`src/rtl/sd_dat_phys_ctrl_mb.sv`:
```
// SD DAT-line physical controller, multi-block capable.
// Sequences serializer/deserializer, DAT pad and FIFOs per block.
module sd_dat_phys_ctrl_mb #(
    parameter int DATA_W    = 32,
    parameter int BLKCNT_W  = 8,
    parameter int TIMEOUT_W = 16
) (
    input  logic                 sd_clock,
    input  logic                 reset,
    input  logic                 strobe_in,
    input  logic                 ack_in,
    input  logic                 abort_in,
    input  logic                 write_read,
    input  logic                 multiple,
    input  logic [BLKCNT_W-1:0]  blocks,
    input  logic [TIMEOUT_W-1:0] timeout_reg,
    output logic                 serial_ready,
    output logic                 complete,
    output logic                 ack_out,
    output logic                 data_timeout,
    output logic                 crc_error,
    output logic [BLKCNT_W-1:0]  blocks_done,
    input  logic                 tx_done,
    input  logic                 rx_done,
    input  logic                 crc_status_ok,
    input  logic [DATA_W-1:0]    data_read,
    output logic                 reset_wrapper,
    output logic                 load_send,
    output logic                 enable_pts,
    output logic                 enable_stp,
    output logic                 pad_state,
    output logic                 pad_enable,
    output logic                 fifo_rd_en,
    input  logic                 fifo_empty,
    output logic                 fifo_wr_en,
    output logic [DATA_W-1:0]    fifo_wr_data,
    input  logic                 fifo_full
);

    typedef enum logic [3:0] {
        ST_RST,
        ST_IDLE,
        ST_LOAD,
        ST_SEND,
        ST_WAIT_STATUS,
        ST_READ,
        ST_READ_PUSH,
        ST_TURN,
        ST_WAIT_ACK
    } state_t;

    state_t               state;
    logic                 dir_write;
    logic [BLKCNT_W-1:0]  last_blk;
    logic [TIMEOUT_W-1:0] tmo_cnt;

    logic [BLKCNT_W-1:0]  blk_inc;
    logic [BLKCNT_W-1:0]  blk_req;
    logic [BLKCNT_W-1:0]  last_next;
    logic [TIMEOUT_W-1:0] tmo_inc;
    logic                 tmo_run;
    logic                 tmo_hit;
    logic                 abort_ok;

    // Next-count helpers: saturating increments and the timeout match.
    always_comb begin
        blk_inc   = (&blocks_done) ? blocks_done : blocks_done + 1'b1;
        blk_req   = (blocks == '0) ? BLKCNT_W'(1) : blocks;
        last_next = multiple ? blk_req : BLKCNT_W'(1);
        tmo_run   = (state == ST_WAIT_STATUS) || (state == ST_READ);
        tmo_inc   = (&tmo_cnt) ? tmo_cnt : tmo_cnt + 1'b1;
        tmo_hit   = tmo_run && (timeout_reg != '0) && (tmo_inc == timeout_reg);
        abort_ok  = abort_in && (state != ST_RST) && (state != ST_IDLE);
    end

    // Transfer FSM with block counter, timeout counter and sticky flags.
    always_ff @(posedge sd_clock) begin
        if (reset) begin
            state        <= ST_RST;
            dir_write    <= 1'b0;
            last_blk     <= '0;
            tmo_cnt      <= '0;
            blocks_done  <= '0;
            data_timeout <= 1'b0;
            crc_error    <= 1'b0;
        end else begin
            // Counter only runs in the two waiting states; any other
            // state clears it, so every entry starts from zero.
            tmo_cnt <= tmo_run ? tmo_inc : '0;
            if (abort_ok) begin
                state <= ST_IDLE;
            end else begin
                unique case (state)
                    ST_RST: begin
                        state <= ST_IDLE;
                    end
                    ST_IDLE: begin
                        if (strobe_in) begin
                            data_timeout <= 1'b0;
                            crc_error    <= 1'b0;
                            blocks_done  <= '0;
                            last_blk     <= last_next;
                            dir_write    <= write_read;
                            state <= write_read ? ST_LOAD : ST_READ;
                        end
                    end
                    ST_LOAD: begin
                        if (!fifo_empty) begin
                            state <= ST_SEND;
                        end
                    end
                    ST_SEND: begin
                        if (tx_done) begin
                            state <= ST_WAIT_STATUS;
                        end
                    end
                    ST_WAIT_STATUS: begin
                        if (tmo_hit) begin
                            data_timeout <= 1'b1;
                            state        <= ST_WAIT_ACK;
                        end else if (rx_done) begin
                            if (!crc_status_ok) begin
                                crc_error <= 1'b1;
                                state     <= ST_WAIT_ACK;
                            end else begin
                                blocks_done <= blk_inc;
                                state <= (blk_inc == last_blk) ?
                                         ST_WAIT_ACK : ST_TURN;
                            end
                        end
                    end
                    ST_READ: begin
                        if (tmo_hit) begin
                            data_timeout <= 1'b1;
                            state        <= ST_WAIT_ACK;
                        end else if (rx_done) begin
                            state <= ST_READ_PUSH;
                        end
                    end
                    ST_READ_PUSH: begin
                        if (!fifo_full) begin
                            blocks_done <= blk_inc;
                            state <= (blk_inc == last_blk) ?
                                     ST_WAIT_ACK : ST_TURN;
                        end
                    end
                    ST_TURN: begin
                        state <= dir_write ? ST_LOAD : ST_READ;
                    end
                    ST_WAIT_ACK: begin
                        if (ack_in) begin
                            state <= ST_IDLE;
                        end
                    end
                    default: begin
                        state <= ST_RST;
                    end
                endcase
            end
        end
    end

    // Output decode from the registered state; FIFO strobes gated by flow control.
    always_comb begin
        serial_ready  = 1'b0;
        complete      = 1'b0;
        ack_out       = 1'b0;
        reset_wrapper = 1'b0;
        load_send     = 1'b0;
        enable_pts    = 1'b0;
        enable_stp    = 1'b0;
        pad_state     = 1'b0;
        pad_enable    = 1'b0;
        fifo_rd_en    = 1'b0;
        fifo_wr_en    = 1'b0;
        fifo_wr_data  = '0;
        unique case (state)
            ST_IDLE: begin
                serial_ready  = 1'b1;
                reset_wrapper = 1'b1;
            end
            ST_LOAD: begin
                enable_pts = 1'b1;
                pad_state  = 1'b1;
                pad_enable = 1'b1;
                fifo_rd_en = !fifo_empty;
            end
            ST_SEND: begin
                load_send  = 1'b1;
                enable_pts = 1'b1;
                pad_state  = 1'b1;
                pad_enable = 1'b1;
            end
            ST_WAIT_STATUS: begin
                pad_enable = 1'b1;
                enable_stp = 1'b1;
            end
            ST_READ: begin
                enable_stp = 1'b1;
                pad_enable = 1'b1;
            end
            ST_READ_PUSH: begin
                fifo_wr_data = data_read;
                fifo_wr_en   = !fifo_full;
            end
            ST_TURN: begin
                reset_wrapper = 1'b1;
            end
            ST_WAIT_ACK: begin
                complete = 1'b1;
                ack_out  = ack_in;
            end
            default: begin
            end
        endcase
    end

endmodule

```
`config.mk`:
```
export PLATFORM = asap7
export DESIGN_NAME = sd_dat_phys_ctrl_mb
export DESIGN_NICKNAME = d
export VERILOG_FILES = /design/src/rtl/sd_dat_phys_ctrl_mb.sv
export SDC_FILE = /design/constraint.sdc
export NUM_CORES = 1
export LEC_CHECK = 0
export ABC_AREA = 1
export CAP_MARGIN = 40
export CORE_MARGIN = 1
export CORE_UTILIZATION = 40
export CORNER = WC
export CTS_CLUSTER_DIAMETER = 40
export DETAILED_ROUTE_END_ITERATION = 8
export DONT_BUFFER_PORTS = 1
export SLEW_MARGIN = 5
export SYNTH_ARGS = -nofsm -noshare
export SYNTH_HDL_FRONTEND = slang
export SYNTH_SLANG_ARGS = --single-unit
```
`constraint.sdc`:
```
# times in ps, capacitances in fF
create_clock -name sd_clock -period 1470 [get_ports sd_clock]
set_input_delay 147 -clock sd_clock [delete_from_list [all_inputs] [get_ports sd_clock]]
set_output_delay 147 -clock sd_clock [all_outputs]
set_load 2 [all_outputs]
```
==> results.sh, run 1 <==
export IMPL_nets=549
export IMPL_dr_first_iter_drc_count=32
export IMPL_fin_cells=568
export IMPL_numClockSinks=39
export IMPL_cts_hold_buf=0
export IMPL_grt_pass1_vias=3763
export IMPL_route_antenna_remaining_nets=0
export IMPL_p_int_uw=58.5
export IMPL_seqPwrFrac=0.340
export IMPL_use_m2=0.167
export IMPL_fin_crit_sh=0.520
export IMPL_synth_simple_area_share=0.404
export IMPL_grt_pass1_wl_mm=1.86
export IMPL_initial_core_util=0.405
export IMPL_fin_area_um2=56.6
export IMPL_min_path_type="primary input to register"
export IMPL_hold_end="blocks_done[5]$_SDFFE_PP0P_"
export IMPL_period_minus_slack_ps=764
export IMPL_grt_busiest_layer="M2"
export IMPL_cap_viol_max_count=0
export IMPL_p_switching_uw=40.8
export IMPL_dr_wl_m4_um=143
export IMPL_grtUsagem4=0.0379
export IMPL_drv_slew=0
export IMPL_max_freq_mhz=1310
export IMPL_die_x_um=13.7
export IMPL_die_area_um2=188
export IMPL_cp_common_cell="INVx1"
export IMPL_p_leak_uw=0.648
export IMPL_slowest_delay_ps=143
export IMPL_path_class="register to register"
export IMPL_worstPathArrival_ps=830
export IMPL_path_depth=10
export IMPL_gr_usage_all_layers=0.0763
export IMPL_yosysUniqueCellTypes=28
export IMPL_final_util=0.418
export IMPL_synth_area_per_cell_um2=0.110
export IMPL_status="completed"
export IMPL_syn_area_um2=54.9
export IMPL_routed_wl_m3_um=512
export IMPL_setup_viol=0
export IMPL_wl_per_cell_um=2.08
export IMPL_critPathSlowestCell="DFFHQNx1"
export IMPL_ir_drop_mv=0.630
export IMPL_ys_ff_latch=39
export IMPL_vias=3962
export IMPL_min_from="reset"
export IMPL_yosys_warnings=1
export IMPL_hold_depth=1
export IMPL_cts_resized_gates=0
export IMPL_clk_path_buf_depth=2
export IMPL_placed_cell_area_um2=55.5
export IMPL_syn_inst=499
export IMPL_crit_buf_inv=3
export IMPL_numPortBuffers=0
export IMPL_r2r_start="state[0]$_SDFFE_PP0P_"
export IMPL_overflow=0
export IMPL_cts_htree_levels=2
export IMPL_wirelength_m2_um=449
export IMPL_cts_tree="done"
export IMPL_hpwl_um=990
export IMPL_cts_buffers=5
export IMPL_crit_required_ps=1536
export IMPL_design_core_area_um2=135
export IMPL_viasPerCell=6.98
export IMPL_io_pins=121
export IMPL_hold_worst_slack_ps=44.2
export IMPL_ys_seq_area_frac=0.207
export IMPL_cp_max_fo=40
export IMPL_drive_above_1_share=0.191
export IMPL_clk_pin_slew_ps=42
export IMPL_cts_setup_buffers=0
export IMPL_r2r_end="blocks_done[0]$_SDFFE_PP0P_"
export IMPL_gp_congestion=0.563
export IMPL_crit_family="buffers and inverters"
export IMPL_skew_ps=5.69
export IMPL_final_hold_viol_count=0
export IMPL_area_delta_synth_final_pct=3.19
export IMPL_n_antenna_cell=0
export IMPL_cp_cell_sequence="AND3x1, BUFx2, INVx1, OR3x1, INVx1, AO21x1, OR4x1, AOI21x1, OA21x2, NOR2x2"
export IMPL_power_share_clock=0.208
export IMPL_endpoint_kind="register"
export IMPL_synth_comb_area_leader="simple AND/OR/NAND/NOR gates"
export IMPL_pwr_share_comb=0.452
export IMPL_cp_start_kind="register"
export IMPL_p_sw_frac=0.408
export IMPL_dp_cells=560
export IMPL_worstRegToRegCells=10
export IMPL_syn_nets=567
export IMPL_final_common_cell="INVx1"
export IMPL_power_density_mw_per_mm2=1770
export IMPL_synth_adder_area_share=0
export IMPL_drc_errors=0
export IMPL_insertion_delay_ps=86
export IMPL_synth_xor_area_share=0.0702
export IMPL_worst_slew_pin_slew_ps=204
export IMPL_use_m3=0.137
export IMPL_final_cell_mix="INVx1, NOR2x1, NAND2x1"
export IMPL_relSlewSlack=0.362
export IMPL_die_h_um=13.7
export IMPL_rsz0062_at_grt="false"
export IMPL_clockRootBuffer="BUFx4"
export IMPL_regToRegSetupSlack_ps=706
export IMPL_grt_start_max_net_pins=42
export IMPL_fin_tns_setup_ps=0
export IMPL_dr_pass1_iters=4
export IMPL_drt_wl_total_mm=1.18
export IMPL_rows=43
export IMPL_synth_compound_area_frac=0.220
## kinds of logic (layout without fill, tap and decap cells)
kind of cell	Yosys count	after routing
and+or+nand+nor	224	224
AOI/OAI and AO/OA	109	109
buffers and inverters	103	86
DFF	39	39
xor gates and xnor gates	24	24
## routing by layer
layer	share of wire	up-vias
M7	0	-
M6	0	0
M5	0.062	0
M4	0.12	81
M3	0.43	265
M2	0.38	2057
M1	-	1559
## flip-flops by register name, indices dropped and copies added, names as in the netlist
signal / cells
blocks_done: 8
crc_error: 1
data_timeout: 1
dir_write: 1
last_blk: 8
state: 4
tmo_cnt: 16
## worst max-delay path by stage
stage | start | end
floorplan | tmo_cnt[0]$_SDFF_PP0_ | blocks_done[0]$_SDFFE_PP0P_
global placement | state[0]$_SDFFE_PP0P_ | blocks_done[7]$_SDFFE_PP0P_
detailed placement | state[0]$_SDFFE_PP0P_ | blocks_done[7]$_SDFFE_PP0P_
CTS | state[0]$_SDFFE_PP0P_ | blocks_done[0]$_SDFFE_PP0P_
global route | state[0]$_SDFFE_PP0P_ | blocks_done[0]$_SDFFE_PP0P_
finish | state[0]$_SDFFE_PP0P_ | blocks_done[0]$_SDFFE_PP0P_
## stage by stage
stage	setup WS [ps]	total power [uW]
2_1_floorplan	822	79.4
3_3_place_gp	725	80.0
3_5_place_dp	705	80.5
4_1_cts	699	101
5_1_grt	672	104
6_report	706	100
## area by class of cell
class,count,area [um^2]
Fill cell,710,78.8
Multi-Input combinational cell,357,38.1
Sequential cell,39,11.4
Inverter,77,3.40
Tap cell,86,2.51
Clock buffer,6,0.948
Clock inverter,2,0.204
Timing Repair Buffer,1,0.0729
## synthesized netlist by cell type (all sizes together)
library cell	n	share of area
AND2	22	0.035
AND3	48	0.077
AO21	19	0.030
AO32	1	0.0021
AOI21	30	0.064
AOI211	1	0.0032
BUF	26	0.036
DFFHQN	39	0.21
INV	77	0.062
NAND2	57	0.095
NAND3	15	0.051
NOR2	69	0.12
NOR3	3	0.0088
OA21	11	0.020
OA211	8	0.017
OAI21	38	0.081
OAI22	1	0.0027
OR3	3	0.0048
OR4	6	0.011
OR5	1	0.0021
XNOR2	1	0.0029
XOR2	23	0.067
## power by group through the flow
stage          Sequential [uW]  Clock, uW  Combinational, uW
3_5_place_dp              35.2          0               45.3
3_3_place_gp              35.0          0               44.9
2_1_floorplan             33.3          0               46.1
4_1_cts                   34.0       21.2               45.4
6_report                  34.0       20.8               45.2
5_1_grt                   34.3       22.0               47.6
(Power assumes the default switching activity.)
==> run 2: changes to the inputs <==
==> constraint.sdc (replaced) <==
# times in ps, capacitances in fF
create_clock -name sd_clock -period 670 [get_ports sd_clock]
set_input_delay 67 -clock sd_clock [delete_from_list [all_inputs] [get_ports sd_clock]]
set_output_delay 67 -clock sd_clock [all_outputs]
set_load 2 [all_outputs]
==> results.sh, run 2 (synthesis gave the netlist of run 1 again) <==
export IMPL_cts_tree="done"
export IMPL_final_common_cell="INVx1"
export IMPL_fin_tns_setup_ps=0
export IMPL_viasPerCell=6.82
export IMPL_startpoint="tmo_cnt[7]$_SDFF_PP0_"
export IMPL_critPathSlowestCell="DFFHQNx1"
export IMPL_hpwl_um=977
export IMPL_wl_per_cell_um=1.99
export IMPL_crit_buf_inv=2
export IMPL_skew_ps=6.94
export IMPL_grt_busiest_layer="M2"
export IMPL_largest_register_ffs=16
export IMPL_drive_above_1_share=0.220
export IMPL_grtUsagem4=0.0352
export IMPL_insertion_delay_ps=84
export IMPL_route_antenna_remaining_nets=0
export IMPL_n_fill_cell=681
export IMPL_endpoint_kind="register"
export IMPL_drc_errors=0
export IMPL_dp_slack_ps=14.3
export IMPL_design_core_area_um2=135
export IMPL_area_delta_synth_final_pct=5.77
export IMPL_rsz0062_at_grt="false"
export IMPL_drt_wl_total_mm=1.16
export IMPL_worst_slew_pin_slew_ps=193
export IMPL_clk_path_buf_depth=2
export IMPL_regMostFlops="tmo_cnt"
export IMPL_io_pins=121
export IMPL_dr_wl_m4_um=135
export IMPL_fin_crit_sh=0.952
export IMPL_clk_pin_slew_ps=38
export IMPL_regToRegSetupSlack_ps=32
export IMPL_p_leak_uw=0.682
export IMPL_final_cell_mix="INVx1, NOR2x1, NAND2x1"
export IMPL_crit_end="state[0]$_SDFFE_PP0P_"
export IMPL_use_m2=0.161
export IMPL_power_density_mw_per_mm2=3750
export IMPL_relSlewSlack=0.397
export IMPL_use_m3=0.137
export IMPL_grt_pass1_vias=3780
export IMPL_slowest_delay_ps=104
export IMPL_numPortBuffers=0
export IMPL_setup_viol=0
export IMPL_path_class="register to register"
export IMPL_worstRegToRegCells=15
export IMPL_path_depth=15
export IMPL_dr_pass1_iters=4
export IMPL_r2r_end="state[0]$_SDFFE_PP0P_"
export IMPL_die_h_um=13.7
export IMPL_grt_pass1_wl_mm=1.82
export IMPL_ir_drop_mv=1.32
export IMPL_nets=569
export IMPL_die_x_um=13.7
export IMPL_cts_buffers=5
export IMPL_grt_start_max_net_pins=39
export IMPL_period_minus_slack_ps=638
export IMPL_wirelength_m2_um=438
export IMPL_multi_input_area_um2=38.1
export IMPL_vias=3994
export IMPL_n_antenna_cell=0
export IMPL_worstPathArrival_ps=700
export IMPL_gr_usage_all_layers=0.0748
export IMPL_max_freq_mhz=1570
export IMPL_cap_viol_max_count=0
export IMPL_overflow=0
export IMPL_gp_congestion=0.543
export IMPL_fin_ws_ps=32.1
export IMPL_cp_max_fo=6
export IMPL_min_from="blocks[0]"
export IMPL_cp_common_cell="NAND2x1"
export IMPL_cts_htree_levels=2
export IMPL_regArea_um2=11.4
export IMPL_cp_cell_sequence="NOR2x1, NAND2x1, NOR2x2, NAND2x2, BUFx2, NAND3x1, NAND2x1, INVx1, NOR2x1, NAND2x1, NOR2x1, NAND2x1, AOI21x1, OAI21x1, AOI21x1"
export IMPL_clockRootBuffer="BUFx4"
export IMPL_r2r_start="tmo_cnt[7]$_SDFF_PP0_"
export IMPL_min_path_type="primary input to register"
export IMPL_cp_start_kind="register"
export IMPL_routed_wl_m3_um=517
export IMPL_die_area_um2=188
export IMPL_initial_core_util=0.405
export IMPL_crit_required_ps=732
export IMPL_crit_family="simple AND/OR/NAND/NOR gates"
export IMPL_largestRegisters="tmo_cnt: 16 flops, blocks_done: 8 flops, last_blk: 8 flops"
export IMPL_status="completed"
export IMPL_drv_slew=0
export IMPL_numClockSinks=39
export IMPL_rows=43
export IMPL_dr_first_iter_drc_count=40
export IMPL_final_hold_viol_count=0
-- run 2: cell count changes in the layout (fill, tap and decap cells not counted), sizes merged --
cell and change:
BUF +20, INV -2
-- run 2: timing repair --
action                     4_1_cts  5_1_grt
hold buffers                     1        3
resized for setup                0        1
setup endpoints to repair        0       11
setup buffers                    0        1
hold endpoints to repair        11        4
-- run 2: tightest hold or removal path, cell delays in order --
cell     delay (ps)
INVx1             6
OA211x2          33
AOI21x1          13
-- run 2: worst min path at each step --
stage	cells after the start	endpoint
final	3	last_blk[0]$_SDFFE_PP0P_
after global routing	3	last_blk[0]$_SDFFE_PP0P_
after CTS	2	data_timeout$_SDFFE_PP0P_
after floorplan	1	crc_error$_SDFFE_PP0P_
after global placement	1	state[0]$_SDFFE_PP0P_
after detailed placement	1	state[0]$_SDFFE_PP0P_
-- run 2: final cells by class --
cell class,instances,area share
timing repair buffer,21,0.0291
clock buffer,6,0.0163
inverter,77,0.0585
tap,86,0.0432
sequential,39,0.196
multi-input combinational,357,0.657
-- run 2: per-layer routing --
metal	up-vias	part of all wire
M4	81	0.12
M6	0	0
M5	0	0.063
M3	259	0.44
M7	-	0
M2	2057	0.38
M1	1597	-
-- run 2: metrics by stage --
stage                     cells  instance area, um^2  utilization  power (uW)  hold WS, ps
final                       586                 58.0        0.429         217         13.8
after global routing        586                 58.0        0.429         226         8.40
after CTS                   582                 57.6        0.426         217       0.0341
after detailed placement    575                 56.6        0.418         177         60.9
after global placement      575                 56.6        0.418         177         61.0
after floorplan             499                 54.9            -         173         76.0
-- run 2: power breakdown --
group / switching [uW] / total (uW) / internal (uW)
Combinational: 61.5 / 103 / 41.4
Sequential: 6.85 / 73.4 / 66.4
Clock: 18.2 / 40.6 / 22.3
==> run 3: changes to the inputs <==
--- a/config.mk
+++ b/config.mk
@@ -17,3 +17,4 @@
 export SYNTH_ARGS = -nofsm -noshare
 export SYNTH_HDL_FRONTEND = slang
 export SYNTH_SLANG_ARGS = --single-unit
+export TNS_END_PERCENT = 20
==> constraint.sdc (replaced) <==
# times in ps, capacitances in fF
create_clock -name sd_clock -period 665 [get_ports sd_clock]
set_input_delay 66.5 -clock sd_clock [delete_from_list [all_inputs] [get_ports sd_clock]]
set_output_delay 66.5 -clock sd_clock [all_outputs]
set_load 2 [all_outputs]
==> results.sh, run 3 (synthesis gave the netlist of run 1 again) <==
export IMPL_cts_htree_levels=2
export IMPL_power_density_mw_per_mm2=3840
export IMPL_regMostFlops="tmo_cnt"
export IMPL_cts_buffers=5
export IMPL_final_cell_mix="INVx1, NOR2x1, NAND2x1"
export IMPL_slowest_delay_ps=102
export IMPL_n_antenna_cell=0
export IMPL_n_fill_cell=702
export IMPL_io_pins=121
export IMPL_crit_required_ps=726
export IMPL_dr_first_iter_drc_count=60
export IMPL_cp_common_cell="NAND2x1"
export IMPL_max_freq_mhz=1580
export IMPL_cts_tree="done"
export IMPL_numClockSinks=39
export IMPL_cp_cell_sequence="NOR2x2, NAND2x2, BUFx3, INVx2, NAND2x2, NAND2x1, INVx1, OAI21x1, NAND2x1, INVx1, NOR2x1, NAND2x1, NOR2x1, NAND2x1, AOI21x1, OAI21x1, AOI21x1"
export IMPL_largest_register_ffs=16
export IMPL_numPortBuffers=0
export IMPL_dr_wl_m4_um=129
export IMPL_clockRootBuffer="BUFx4"
export IMPL_setup_viol=0
export IMPL_route_antenna_remaining_nets=0
export IMPL_clk_path_buf_depth=2
export IMPL_routed_wl_m3_um=526
export IMPL_cp_max_fo=9
export IMPL_fin_crit_sh=0.953
export IMPL_worstPathArrival_ps=695
export IMPL_drive_above_1_share=0.220
export IMPL_relSlewSlack=0.387
export IMPL_gp_congestion=0.552
export IMPL_wirelength_m2_um=464
export IMPL_drt_wl_total_mm=1.19
export IMPL_final_hold_viol_count=0
export IMPL_insertion_delay_ps=85
export IMPL_largestRegisters="tmo_cnt: 16 flops, blocks_done: 8 flops, last_blk: 8 flops"
export IMPL_rows=43
export IMPL_worst_slew_pin_slew_ps=196
export IMPL_initial_core_util=0.405
export IMPL_viasPerCell=6.76
export IMPL_drv_slew=0
export IMPL_grt_start_max_net_pins=39
export IMPL_path_class="register to register"
export IMPL_fin_tns_setup_ps=0
export IMPL_wl_per_cell_um=2.03
export IMPL_rsz0062_at_grt="false"
export IMPL_design_core_area_um2=135
export IMPL_overflow=0
export IMPL_cp_start_kind="register"
export IMPL_vias=3961
export IMPL_clk_pin_slew_ps=40
export IMPL_area_delta_synth_final_pct=5.77
export IMPL_grt_pass1_vias=3709
export IMPL_p_leak_uw=0.681
export IMPL_grt_pass1_wl_mm=1.82
export IMPL_gr_usage_all_layers=0.0754
export IMPL_endpoint_kind="register"
export IMPL_min_path_type="primary input to register"
export IMPL_die_area_um2=188
export IMPL_hpwl_um=994
export IMPL_status="completed"
export IMPL_cap_viol_max_count=0
export IMPL_die_x_um=13.7
export IMPL_final_common_cell="INVx1"
export IMPL_critPathSlowestCell="DFFHQNx1"
export IMPL_drc_errors=0
export IMPL_cts_resized_gates=0
export IMPL_dr_pass1_iters=3
export IMPL_period_minus_slack_ps=634
export IMPL_hold_worst_slack_ps=9.24
export IMPL_die_h_um=13.7
export IMPL_ir_drop_mv=1.22
export IMPL_skew_ps=5.63
export IMPL_nets=567
==> run 3: final timing paths <==
path | startpoint | end | slack (ps) | cells past startpoint
max | tmo_cnt[0]$_SDFF_PP0_ | state[0]$_SDFFE_PP0P_ | 31 | 17
min | blocks[0] | last_blk[0]$_SDFFE_PP0P_ | 9 | 3
max reg2reg | tmo_cnt[0]$_SDFF_PP0_ | state[0]$_SDFFE_PP0P_ | 31 | 17
min reg2reg | dir_write$_SDFFE_PP0P_ | dir_write$_SDFFE_PP0P_ | 84 | 1
==> run 3: cell type report <==
cell class	count	area (um^2)	area share
clock buffer	6	0.948	0.0163
clock inverter	2	0.204	0.00352
inverter	77	3.40	0.0585
multi-input combinational	357	38.1	0.657
sequential	39	11.4	0.196
tap	86	2.51	0.0432
timing repair buffer	19	1.49	0.0256
==> run 3: metal layers <==
layer,global-route usage,part of all wire,vias to the layer above
M1,-,-,1595
M2,0.169,0.39,2022
M3,0.137,0.44,265
M4,0.0333,0.11,79
M5,0.0315,0.056,0
M6,0,0,0
M7,0,0,-
==> run 3: per-stage QoR <==
step                area [um^2]  std cells  utilization  power [uW]  setup WS, ps
floorplan                  54.9        499            -         175          17.4
global placement           56.5        573        0.417         179          29.8
detailed placement         56.5        573        0.417         180          27.1
CTS                        57.9        584        0.427         224          19.6
global route               58.0        586        0.429         231          4.26
finish                     58.0        586        0.429         223          31.4
==> run 3: critical path, delay by kind of cell, from the launching register on <==
family	cells	cell delay, ps
AND/OR/NAND/NOR	9	244
buffers and inverters	4	124
flip-flops	1	102
AO/OA/AOI/OAI	4	135
==> run 3: timing repair <==
item | 4_1_cts | 5_1_grt
endpoints found under the setup margin | 0 | 6
endpoints found under the hold margin | 12 | 0
hold buffers | 3 | 0
setup buffers | 0 | 2
==> run 3: where the power goes <==
group          total, uW  switching [uW]  internal (uW)
Clock               45.2            21.1           24.0
Combinational        105            62.7           41.3
Sequential          73.3            6.42           66.8
Total                223            90.3            132
